$ cat src/rtl/digit_scan_ctrl_if.sv
// digit_scan_ctrl_if -- value/load handshake and display-pin bundle for the
// four-digit seven-segment scan controller.
//
// Signals:
//   value_i     [15:0] value to display, nibble k drives digit k
//   load_i             one-cycle strobe capturing value_i into the pending buffer
//   pending_o          high while a loaded value awaits the frame commit
//   anode_o     [3:0]  one-hot digit select, active-high
//   seg_o       [6:0]  segments {g,f,e,d,c,b,a}, active-high
//   digit_idx_o [1:0]  current slot index
//   frame_o            one-cycle pulse after the edge where the index wraps 3->0
//
// Modports:
//   master - value source / display observer (drives value_i, load_i)
//   slave  - the scan controller itself
interface digit_scan_ctrl_if;
  logic [15:0] value_i;
  logic        load_i;
  logic        pending_o;
  logic [3:0]  anode_o;
  logic [6:0]  seg_o;
  logic [1:0]  digit_idx_o;
  logic        frame_o;

  modport master (
    output value_i,
    output load_i,
    input  pending_o,
    input  anode_o,
    input  seg_o,
    input  digit_idx_o,
    input  frame_o
  );

  modport slave (
    input  value_i,
    input  load_i,
    output pending_o,
    output anode_o,
    output seg_o,
    output digit_idx_o,
    output frame_o
  );
endinterface

$ cat src/rtl/digit_scan_ctrl.sv
// digit_scan_ctrl -- time-multiplexed scan controller for a 4-digit
// seven-segment display. A prescaler divides clk into digit slots of TICKS
// cycles; the slot index walks 0->1->2->3 and the matching nibble of the
// shown value is decoded to segments. New values are double-buffered in a
// pending register and committed only when the index wraps 3->0, so a frame
// never mixes old and new digits.
//
// Ports:
//   clk  - system clock, rising edge
//   rst  - asynchronous, active-high reset
//   bus  - digit_scan_ctrl_if.slave (value_i, load_i, pending_o, anode_o,
//          seg_o, digit_idx_o, frame_o)
//
// Parameters:
//   DIV_W     - prescaler width
//   TICKS     - cycles per digit slot, 2 <= TICKS <= 2**DIV_W
//   BLANK_CYC - dead-time cycles at the start of each slot, 0 <= BLANK_CYC < TICKS
//
// Optional feature macro: LEAD_ZERO_BLANK_EN
//   Defined   - digits 1..3 are suppressed (anode and segments off) while
//               shown nibbles k..3 are all zero; digit 0 is always driven.
//   Undefined - all four digits are always driven.
//
// All outputs are registered. The output flops are loaded from the decode of
// the *next* register state, so they are cycle-for-cycle identical to a
// combinational decode of the state registers.
module digit_scan_ctrl #(
  parameter int DIV_W     = 16,
  parameter int TICKS     = 50000,
  parameter int BLANK_CYC = 2
) (
  input logic              clk,
  input logic              rst,
  digit_scan_ctrl_if.slave bus
);

  localparam logic [DIV_W-1:0] TICK_LAST = DIV_W'(TICKS - 1);
  localparam logic [DIV_W-1:0] BLANK_LIM = DIV_W'(BLANK_CYC);
  localparam logic [3:0]       RST_ANODE = (BLANK_CYC > 0) ? 4'b0000 : 4'b0001;

  // Hex digit to active-high {g,f,e,d,c,b,a} pattern.
  function automatic logic [6:0] hex_seg(input logic [3:0] nib);
    case (nib)
      4'h0:    hex_seg = 7'h3F;
      4'h1:    hex_seg = 7'h06;
      4'h2:    hex_seg = 7'h5B;
      4'h3:    hex_seg = 7'h4F;
      4'h4:    hex_seg = 7'h66;
      4'h5:    hex_seg = 7'h6D;
      4'h6:    hex_seg = 7'h7D;
      4'h7:    hex_seg = 7'h07;
      4'h8:    hex_seg = 7'h7F;
      4'h9:    hex_seg = 7'h6F;
      4'hA:    hex_seg = 7'h77;
      4'hB:    hex_seg = 7'h7C;
      4'hC:    hex_seg = 7'h39;
      4'hD:    hex_seg = 7'h5E;
      4'hE:    hex_seg = 7'h79;
      4'hF:    hex_seg = 7'h71;
      default: hex_seg = 7'h00;
    endcase
  endfunction

  // 2-to-4 one-hot select decode.
  function automatic logic [3:0] onehot4(input logic [1:0] sel);
    case (sel)
      2'd0:    onehot4 = 4'b0001;
      2'd1:    onehot4 = 4'b0010;
      2'd2:    onehot4 = 4'b0100;
      2'd3:    onehot4 = 4'b1000;
      default: onehot4 = 4'b0000;
    endcase
  endfunction

`ifdef LEAD_ZERO_BLANK_EN
  // A digit is a leading zero when it and every more-significant nibble are zero.
  function automatic logic lead_zero(input logic [1:0] sel, input logic [15:0] val);
    case (sel)
      2'd1:    lead_zero = (val[15:4]  == 12'h000);
      2'd2:    lead_zero = (val[15:8]  == 8'h00);
      2'd3:    lead_zero = (val[15:12] == 4'h0);
      default: lead_zero = 1'b0;
    endcase
  endfunction
`endif

  logic [DIV_W-1:0] cnt_q, cnt_d;
  logic [1:0]       idx_q, idx_d;
  logic [15:0]      shown_q, shown_d;
  logic [15:0]      pend_q, pend_d;
  logic             pending_q, pending_d;
  logic             frame_q, frame_d;
  logic [3:0]       anode_q, anode_d;
  logic [6:0]       seg_q, seg_d;

  logic tick_s;
  logic commit_s;
  logic blank_s;
  logic suppress_s;

  // Next-state logic: prescaler, slot index, double buffer, output decode.
  always_comb begin
    tick_s   = (cnt_q == TICK_LAST);
    commit_s = tick_s && (idx_q == 2'd3);

    if (tick_s) begin
      cnt_d = {DIV_W{1'b0}};
      idx_d = idx_q + 2'd1;
    end else begin
      cnt_d = cnt_q + DIV_W'(1'b1);
      idx_d = idx_q;
    end

    // The commit reads the old pend, so a load on the commit edge stays pending.
    if (commit_s && pending_q) begin
      shown_d = pend_q;
    end else begin
      shown_d = shown_q;
    end

    if (bus.load_i) begin
      pend_d    = bus.value_i;
      pending_d = 1'b1;
    end else if (commit_s) begin
      pend_d    = pend_q;
      pending_d = 1'b0;
    end else begin
      pend_d    = pend_q;
      pending_d = pending_q;
    end

    frame_d = commit_s;

    blank_s = (BLANK_CYC > 0) && (cnt_d < BLANK_LIM);

`ifdef LEAD_ZERO_BLANK_EN
    suppress_s = lead_zero(idx_d, shown_d);
`else
    suppress_s = 1'b0;
`endif

    if (suppress_s) begin
      anode_d = 4'b0000;
      seg_d   = 7'h00;
    end else if (blank_s) begin
      anode_d = 4'b0000;
      seg_d   = hex_seg(shown_d[{idx_d, 2'b00} +: 4]);
    end else begin
      anode_d = onehot4(idx_d);
      seg_d   = hex_seg(shown_d[{idx_d, 2'b00} +: 4]);
    end
  end

  // State and output registers with asynchronous reset.
  always_ff @(posedge clk or posedge rst) begin
    if (rst) begin
      cnt_q     <= {DIV_W{1'b0}};
      idx_q     <= 2'd0;
      shown_q   <= 16'h0000;
      pend_q    <= 16'h0000;
      pending_q <= 1'b0;
      frame_q   <= 1'b0;
      anode_q   <= RST_ANODE;
      seg_q     <= 7'h3F;
    end else begin
      cnt_q     <= cnt_d;
      idx_q     <= idx_d;
      shown_q   <= shown_d;
      pend_q    <= pend_d;
      pending_q <= pending_d;
      frame_q   <= frame_d;
      anode_q   <= anode_d;
      seg_q     <= seg_d;
    end
  end

  assign bus.pending_o   = pending_q;
  assign bus.anode_o     = anode_q;
  assign bus.seg_o       = seg_q;
  assign bus.digit_idx_o = idx_q;
  assign bus.frame_o     = frame_q;

endmodule
$ cat src/flat_wrapper.sv
// flat-port wrapper written by rule: the top's interface ports become plain ports
module digit_scan_ctrl_flat 
#(
  parameter int DIV_W     = 16,
  parameter int TICKS     = 50000,
  parameter int BLANK_CYC = 2
)
  (clk, rst, bus_value_i, bus_load_i, bus_pending_o, bus_anode_o, bus_seg_o, bus_digit_idx_o, bus_frame_o);
  digit_scan_ctrl_if bus_i ();
  input logic clk;
  input logic rst;
  input wire logic [$bits(bus_i.value_i)-1:0] bus_value_i;
  input wire logic [$bits(bus_i.load_i)-1:0] bus_load_i;
  output wire logic [$bits(bus_i.pending_o)-1:0] bus_pending_o;
  output wire logic [$bits(bus_i.anode_o)-1:0] bus_anode_o;
  output wire logic [$bits(bus_i.seg_o)-1:0] bus_seg_o;
  output wire logic [$bits(bus_i.digit_idx_o)-1:0] bus_digit_idx_o;
  output wire logic [$bits(bus_i.frame_o)-1:0] bus_frame_o;
  assign bus_i.value_i = bus_value_i;
  assign bus_i.load_i = bus_load_i;
  assign bus_pending_o = bus_i.pending_o;
  assign bus_anode_o = bus_i.anode_o;
  assign bus_seg_o = bus_i.seg_o;
  assign bus_digit_idx_o = bus_i.digit_idx_o;
  assign bus_frame_o = bus_i.frame_o;
  digit_scan_ctrl #(.DIV_W(DIV_W), .TICKS(TICKS), .BLANK_CYC(BLANK_CYC)) u_core (.clk(clk), .rst(rst), .bus(bus_i));
endmodule
$ cat config.mk
export PLATFORM = ihp-sg13g2
export DESIGN_NAME = digit_scan_ctrl_flat
export DESIGN_NICKNAME = d
export VERILOG_FILES = /design/src/rtl/digit_scan_ctrl_if.sv /design/src/rtl/digit_scan_ctrl.sv /design/src/flat_wrapper.sv
export SDC_FILE = /design/constraint.sdc
export NUM_CORES = 1
export LEC_CHECK = 0
export BUFFER_PORTS_ARGS = -buffer_cell sg13g2_buf_2
export CAP_MARGIN = 20
export CORE_MARGIN = 20
export CORE_UTILIZATION = 58
export CTS_CLUSTER_SIZE = 4
export DETAILED_ROUTE_END_ITERATION = 7
export PLACE_DENSITY = 0.85
export SLEW_MARGIN = 20
export SYNTH_ARGS = -nofsm -noshare
export SYNTH_HDL_FRONTEND = slang
export SYNTH_SLANG_ARGS = --single-unit
$ cat constraint.sdc
create_clock -name clk -period 2.19 [get_ports clk]
set_clock_uncertainty 0.1 [all_clocks]
set_input_delay 0 -clock clk [delete_from_list [all_inputs] [get_ports clk]]
set_output_delay 0 -clock clk [all_outputs]
set_load 0.02 [all_outputs]
# Yosys cells after proc, flatten, opt, wreduce, memory -nomap -nowiden
# Memories as Yosys holds them, arrays and structs flattened.
# Cells that the tools add are included.
[word_totals]
regBits = 63
romBits = 224
inputBits = 19
output_inout_bits = 15
word_cells = 31
n_memories = 2
[op_classes]
addsub = 2
magnitude_cmp = 1
n_eq_ne = 5
n_shift = 1
n_mux = 8
n_reduce_logical = 4
[mem_list]
columns = ["memory", "depth", "word_bits", "rd", "rd_ports_with_merged_regs", "write_ports", "line_no", "text"]
rows = [
  ["(no name shown)", 16, 7, 1, 0, 0, "digit_scan_ctrl.sv:43", "case (nib)"],
  ["(no name shown)", 16, 7, 1, 0, 0, "digit_scan_ctrl.sv:43", ""],
]
[op_table]
columns = ["operator", "n"]
rows = [
  ["$mux W16", 2],
  ["$add A16 B1 Y16 const B", 1],
  ["$eq A16 B16 Y1 const B", 1],
  ["$lt A16 B2 Y1 const B", 1],
  ["$pmux W4 S4", 1],
  ["$shiftx A16 B5 Y4", 1],
  ["$mux W7", 1],
  ["$eq A2 B2 Y1 const B", 3],
  ["$mux W4", 1],
  ["$add A2 B1 Y2 const B", 1],
  ["$eq A2 B1 Y1 const B", 1],
  ["$logic_and A1 B1 Y1", 2],
  ["$logic_not A2 Y1", 1],
  ["$mux W1", 2],
  ["$mux W2", 1],
  ["$reduce_bool A2 Y1", 1],
]

# Logic depth before layout (Yosys ltp)
# Gate-level depths: netlist of run 1.
# An unclocked memory read counts as a cell.
[logic_depth]
depth_word = 7
mapped_depth = 9
depth_no_buf = 7

# Worst setup path before layout of run 1
# No wires, ideal clock.
[synth_path]
path_kind = "flip-flop to flip-flop"
startpoint = "reg u_core.cnt_q[12]"
endpoint = "reg u_core.seg_q[6], in the netlist u_core.bus.seg_o[6]"
setup_time_ps = 132
arrival_time_ps = 1338
required_time_ps = 1958
slack_ps = 620
stages_incl_launch_ff = 10
n_path_buf = 2
synth_period_minus_slack_ps = 1570
cell_sequence = "dfrbpq_1 nor4_2 nand4_1 buf_4 o21ai_1 nand4_1 nor2_2 buf_8 and4_1 a221oi_1"
[synth_between]
elab_chain_cells = 7
elab_cells_between_ends = 12
classes_between = "add/sub (1); order compare (1); eq/ne (1); shift (1); mux (4); reduce/logical (2); memory (2)"
[synth_rtl]
columns = ["item", "line_no", "text"]
rows = [
  ["start: declaration", "digit_scan_ctrl.sv:87", "logic [DIV_W-1:0] cnt_q, cnt_d;"],
  ["start signal: assignment", "digit_scan_ctrl.sv:157", "cnt_q <= {DIV_W{1'b0}};"],
  ["start signal: assignment", "digit_scan_ctrl.sv:166", "cnt_q <= cnt_d;"],
  ["$eq A16 B16 Y1", "digit_scan_ctrl.sv:103", "tick_s = (cnt_q == TICK_LAST);"],
  ["$logic_and A1 B1 Y1", "digit_scan_ctrl.sv:104", "commit_s = tick_s && (idx_q == 2'd3);"],
  ["$logic_and A1 B1 Y1", "digit_scan_ctrl.sv:115", "if (commit_s && pending_q) begin"],
  ["$mux W16", "digit_scan_ctrl.sv:115", ""],
  ["$shiftx A16 B5 Y4", "digit_scan_ctrl.sv:147, digit_scan_ctrl.sv:150", ""],
  ["$mem_v2 Z16 W7", "n/a", ""],
  ["$mux W7 *", "digit_scan_ctrl.sv:145", "end else if (blank_s) begin"],
  ["net u_core.seg_d[6]", "digit_scan_ctrl.sv:94", "logic [6:0] seg_q, seg_d;"],
  ["end signal: assignment", "digit_scan_ctrl.sv:173", "seg_q <= seg_d;"],
  ["end: declaration", "digit_scan_ctrl.sv:94", ""],
]
# Mark *: on every way through the listed nets, which the timed path passes. The rest lies on a longest branch.
# A chain may end at the register's enable or synchronous reset.

# Worst setup path in the final report of run 1
[layout_path]
startpoint = "reg u_core.cnt_q[4]"
endpoint = "reg u_core.seg_q[5], in the netlist u_core.bus.seg_o[5]"
[layout_between]
elab_chain_cells = 7
elab_cells_between_ends = 12
classes_between = "add/sub (1); order compare (1); eq/ne (1); shift (1); mux (4); reduce/logical (2); memory (2)"
[layout_rtl]
columns = ["item", "line_no"]
rows = [
  ["$eq A16 B16 Y1", "digit_scan_ctrl.sv:103"],
  ["$logic_and A1 B1 Y1", "digit_scan_ctrl.sv:104"],
  ["$logic_and A1 B1 Y1", "digit_scan_ctrl.sv:115"],
  ["$mux W16", "digit_scan_ctrl.sv:115"],
  ["$shiftx A16 B5 Y4", "digit_scan_ctrl.sv:147, digit_scan_ctrl.sv:150"],
  ["$mem_v2 Z16 W7", "n/a"],
  ["$mux W7 *", "digit_scan_ctrl.sv:145"],
]
# Every way passes the cells marked *; elsewhere a longest branch is shown, timed or not.

==> run_results.csv, run 1 <==
group,metric,value,unit
synthesis,synth_largest_area_cell,"dfrbpq_1",
placement,routabilityCongestion,0.498,
timing,rsz0062_at_grt,"no",
synthesis,synth_area_leaders,"dfrbpq_1, mux2_1, xnor2_1",
critical_path,r2r-start,"u_core.cnt_q[4]",
grt,grtUsageTotal,7.41,%
cts,clk_latency,0.33,ns
critical_path,worst_setup_path_end_kind,"register",
cts,cts_made_buffers,17,
outcome,status,"finished, violations left",
drt,vias_per_cell,6.47,
drt,wire_per_inst,25.9,um
synthesis,ys_seq_elements,63,
die,rows,25,
die,fp.dieW,140,um
cts,cts_buffer_depth,2,
critical_path,reg2reg_depth,8,
power_and_ir_drop,power.density,366,mW/mm^2
die,fp.dieH,140,um
cells_and_area,nets,408,
synthesis,synth_cell_types,36,
die,die_area,0.0195,sq mm
hold_path,min_from,"bus_value_i[3]",
synthesis,ys_seq_area_share,53.4,%
critical_path,crit_arrival,2.12,ns
power_and_ir_drop,power.leakage,211,nW
timing,relSlewSlack,85.9,%
critical_path,required,2.30,ns
timing,hold_viol_final,0,
grt,grt-ovfl-total,0,
grt,grt_pass1_wl,16100,um
critical_path,r2r_end,"u_core.bus.seg_o[5]",
drt,vias,2509,
cells_and_area,regArea,0.00309,sq mm
drt,final_antenna_net_count,0,
run,drv_cap,0,
synthesis,syn_inst,297,
timing,drv_slew,0,
synthesis,synth.top_cell.area_share,53.4,%
critical_path,worstPathMaxFanout,8,
grt,grt_antenna_before_repair,0,
hold_path,hold_depth,3,
power_and_ir_drop,power.total,2.54,mW
grt,grt_pass1_vias,2540,
timing,finalCriticalPeriod,2.01,ns
drt,drc,0,
drt,drt_iter0_drc,187,
timing,setup_tns,0,ns
critical_path,r2r_slack,0.18,ns
cells_and_area,drive_above_1_share,16.0,%
grt,grt_max_degree,17,
die,coreArea,0.00939,sq mm
drt,first_pass_iters,4,
outcome,violations,"fanout limit",
hold_path,worstHoldPathType,"input port to register",
die,tap_cells,0,
cells_and_area,syn_to_final_growth,20.1,%
timing,timing.final.crit_share,91.9,%
cts,cts_tree,"built",
die,ios,34,
drt,routed_wl,10000,um
synthesis,synth_warnings,1,
timing,drv_fanout,1,
timing,timing.fmax,497,MHz
critical_path,cp-start-kind,"register",
cells_and_area,antennaDiodeCount,0,
die,start_util,61.5,%
cts,cts.sinks,63,
synthesis,syn_area,0.00578,sq mm
synthesis,synth_area_per_cell,19.4,sq um
power_and_ir_drop,ir_worst_vdd,3.75,mV
hold_path,whs_endpoint,"u_core.pend_q[3]",
critical_path,crit_type,"register to register",
timing,worst_pin_slew,0.354,ns
synthesis,syn_nets,316,
placement,detailed_place_hpwl,7020,um
timing,setup_violations,0,
critical_path,critPathLaunch,"u_core.cnt_q[4]",
cts,clkTransAtPathRegs,0.03,ns
cells_and_area,multiInputGateArea,0.00246,sq mm
cts,ctsHtreeMaxLevel,4,
placement,port_buffers,33,
cts,cts-root-buf,"buf_4",
cells_and_area,fill_cells,378,
[routing by layer]
metal	vias to the layer above	global-route usage (%)	wire length, um
Metal4	3	0	396
Metal2	1150	19.4	5380
Metal5	-	0	20
Metal1	1299	-	-
Metal3	57	11.2	4240
[cells by family after synthesis]
group / Yosys count / share of synthesized area, %
compound gates: 40 / 7.10
xor+xnor: 16 / 4.02
buf+inv: 24 / 3.93
flops: 63 / 53.4
mux: 36 / 11.3
simple gates: 118 / 20.2
[sequential cells by signal (all words and copies together), names as in the netlist]
| register | flops |
|---|---|
| u_core.bus.anode_o | 4 |
| u_core.bus.digit_idx_o | 2 |
| u_core.bus.frame_o | 1 |
| u_core.bus.pending_o | 1 |
| u_core.bus.seg_o | 7 |
| u_core.cnt_q | 16 |
| u_core.pend_q | 16 |
| u_core.shown_q | 16 |
[where the power goes]
group	total [mW]	switching, mW	internal (mW)
clock	0.857	0.306	0.550
sequential	1.58	0.0121	1.57
combinational	0.0994	0.0332	0.0662
total	2.54	0.352	2.19
[how the worst max path moves through the flow]
stage,endpoint,cells past startpoint
CTS,u_core.bus.seg_o[5],8
global route,u_core.bus.seg_o[1],8
global placement,u_core.bus.seg_o[0],8
detailed placement,u_core.bus.seg_o[5],8
floorplan,u_core.bus.seg_o[6],9
finish,u_core.bus.seg_o[5],8
[cell usage after synthesis (all sizes together)]
library cell	count
a21o	4
a21oi	10
a221oi	4
a22oi	5
and2	12
and3	3
and4	4
buf	13
dfrbpq	63
inv	11
mux2	36
nand2	23
nand2b	7
nand3	11
nand3b	6
nand4	14
nor2	19
nor2b	1
nor3	5
nor4	6
o21ai	17
or2	1
or3	3
or4	3
xnor2	13
xor2	3
[placed cells by master, fill, tap and decap left out, drive strengths merged]
master and instances:
a22oi 5, and3 3, or2 1, nand4 14, inv 12, nor2b 1, mux2 36, nand2b 7
nor4 6, or4 3, buf 76, and4 4, and2 12, nand2 23, nor2 19, o21ai 17
xor2 3, a21o 4, xnor2 13, nand3b 6, dfrbpq 63, a21oi 10, nand3 11, dlygate4sd3 27
nor3 5, or3 3, a221oi 4
[timing repair]
item | in CTS | in global routing
hold buffers | 27 | 0
resized for setup | 0 | 0
setup buffers | 0 | 0
hold endpoints to repair | 19 | 0
[final cells by class]
class / count / area share [%]
Clock inverter: 1 / 0.0785
Timing Repair Buffer: 86 / 13.4
Sequential cell: 63 / 44.5
Inverter: 11 / 0.863
Clock buffer: 17 / 5.65
Multi-Input combinational cell: 210 / 35.5
[per-stage QoR]
| stage | setup WS [ns] | cell area, sq um | cells | hold slack [ns] | utilization [%] |
|---|---|---|---|---|---|
| finish | 0.178 | 6930 | 388 | 0.127 | 73.9 |
| global route | 0.0393 | 6930 | 388 | 0.115 | 73.9 |
| CTS | 0.223 | 6930 | 388 | 0.107 | 73.9 |
| detailed placement | 0.244 | 6100 | 343 | 0.0892 | 64.9 |
| global placement | 0.311 | 6100 | 343 | 0.0873 | 64.9 |
| floorplan | 0.620 | 5780 | 297 | 0.0292 | - |
[worst max-delay path: stages, from the launching register on]
cell and delay (ns):
dfrbpq_1 0.22, nor3_1 0.26, nand4_1 0.31, o21ai_1 0.17
nand4_1 0.28, nor2_2 0.16, buf_1 0.18, nand4_1 0.16
nand3_1 0.06
Note: power is estimated with default switching activity, not from simulation.
==> inputs of run 2 (changes only) <==
Settings changed: BUFFER_PORTS_ARGS -buffer_cell sg13g2_buf_2 to -buffer_cell sg13g2_buf_4, CELL_PAD_IN_SITES_DETAIL_PLACEMENT from default to 1, CELL_PAD_IN_SITES_GLOBAL_PLACEMENT from default to 1, CORE_UTILIZATION 58 to 48.
==> run_results.csv, run 2 (synthesis gave the netlist of run 1 again) <==
group,metric,value,unit
outcome,status,"finished, violations left",
outcome,violations,"fanout limit",
grt,grt-ovfl-total,0,
cts,cts_buffer_depth,2,
timing,hold_viol_final,0,
timing,fin_ws,0.245,ns
drt,vias,2562,
cells_and_area,layout_commonest_cell,"dfrbpq_1",
cells_and_area,drive_above_1_share,16.2,%
placement,routabilityCongestion,0.503,
drt,routed_wl,11700,um
grt,grt_max_degree,17,
timing,setup_tns,0,ns
power_and_ir_drop,power.density,360,mW/mm^2
cells_and_area,postLayoutCoreUtil,61.5,%
grt,grtUsageTotal,7.50,%
timing,finalCriticalPeriod,1.95,ns
hold_path,hold_depth,3,
timing,rsz0062_at_grt,"no",
cells_and_area,syn_to_final_growth,23.3,%
drt,final_antenna_net_count,0,
placement,dp_slack,0.142,ns
drt,drt_iter0_drc,142,
placement,detailed_place_hpwl,7610,um
timing,relSlewSlack,84.1,%
grt,grt_antenna_before_repair,0,
critical_path,reg2reg_depth,8,
power_and_ir_drop,power.total,2.56,mW
die,coreArea,0.0116,sq mm
die,fp.dieW,150,um
critical_path,cp-start-kind,"register",
power_and_ir_drop,ir_worst_vdd,5.29,mV
die,fp.dieH,150,um
drt,first_pass_iters,4,
drt,drc,0,
cts,cts_made_buffers,17,
die,start_util,49.9,%
cts,cts_tree,"built",
die,ios,34,
cells_and_area,antennaDiodeCount,0,
critical_path,worstPathMaxFanout,7,
critical_path,crit_type,"register to register",
cts,cts.sinks,63,
timing,timing.fmax,514,MHz
grt,grt_pass1_wl,18400,um
timing,timing.final.crit_share,88.8,%
cts,ctsHtreeMaxLevel,4,
power_and_ir_drop,power.leakage,297,nW
cells_and_area,final_cell_mix,"dfrbpq_1, mux2_1, buf_4",
grt,grt_pass1_vias,2699,
cells_and_area,nets,409,
die,rows,28,
timing,setup_violations,0,
hold_path,worstHoldPathType,"input port to register",
run,drv_cap,0,
cts,clkTransAtPathRegs,0.03,ns
drt,wire_per_inst,30.0,um
critical_path,required,2.29,ns
timing,worst_pin_slew,0.399,ns
die,die_area,0.0224,sq mm
critical_path,worst_setup_path_end_kind,"register",
cts,cts-root-buf,"buf_4",
cts,clk_latency,0.33,ns
cells_and_area,reg_top3,"u_core.cnt_q x16, u_core.pend_q x16, u_core.shown_q x16",
placement,port_buffers,33,
timing,hold_slack,0.143,ns
timing,drv_slew,0,
cts,cts.repair.resized,0,
timing,drv_fanout,1,
drt,vias_per_cell,6.59,
critical_path,crit_arrival,2.05,ns
die,tap_cells,0,
-- run 2: cell types whose count changed in the layout (fill, tap and decap cells not counted), sizes merged --
cell and delta:
dlygate4sd3 -1, buf +2
-- run 2: per-layer routing --
layer	part of all wire, %	GRT usage [%]	wire (um)	vias up
Metal1	-	-	-	1299
Metal2	57	20.2	6700	1207
Metal3	40	10.8	4660	56
Metal4	2.5	0.105	292	0
Metal5	0	0	0	-
-- run 2: layout make-up --
cell class | count | area, sq um
Clock buffer | 17 | 392
Clock inverter | 1 | 5.44
Fill cell | 701 | 4460
Inverter | 11 | 59.9
Multi-Input combinational cell | 210 | 2460
Sequential cell | 63 | 3090
Timing Repair Buffer | 87 | 1110
-- run 2: worst paths after layout --
check / startpoint / endpoint / slack, ns
worst max-delay path: u_core.cnt_q[0] / u_core.bus.seg_o[0] / 0.24
worst min-delay path: bus_value_i[4] / u_core.pend_q[4] / 0.14
worst min register to register: u_core.cnt_q[7] / u_core.cnt_q[7] / 0.21
max in group asynchronous: rst / u_core.bus.frame_o / 1.18
min in group asynchronous: rst / u_core.pend_q[9] / 0.28
worst max register to register: u_core.cnt_q[0] / u_core.bus.seg_o[0] / 0.24
-- run 2: what timing repair did --
| action | CTS | global route |
|---|---|---|
| hold buffers | 26 | 0 |
| setup endpoints to repair | 0 | 5 |
| hold endpoints to repair | 20 | 0 |
| setup buffers | 0 | 2 |
-- run 2: metrics by stage --
stage / cells / instance area, sq um
final: 389 / 7120
after global routing: 389 / 7120
after CTS: 387 / 7100
after detailed placement: 343 / 6280
after global placement: 343 / 6280
after floorplan: 297 / 5780
-- run 2: power by group --
part / switching [mW] / internal (mW)
clock: 0.322 / 0.550
combinational: 0.0352 / 0.0713
sequential: 0.0128 / 1.57
total: 0.370 / 2.19
-- run 2: worst max-delay path, cell delays in order (launching register included) --
cell	delay (ns)
dfrbpq_1	0.25
nand4_1	0.35
buf_1	0.21
buf_1	0.13
o21ai_1	0.11
nand4_1	0.20
nor2_1	0.26
or4_1	0.14
nand3_1	0.08
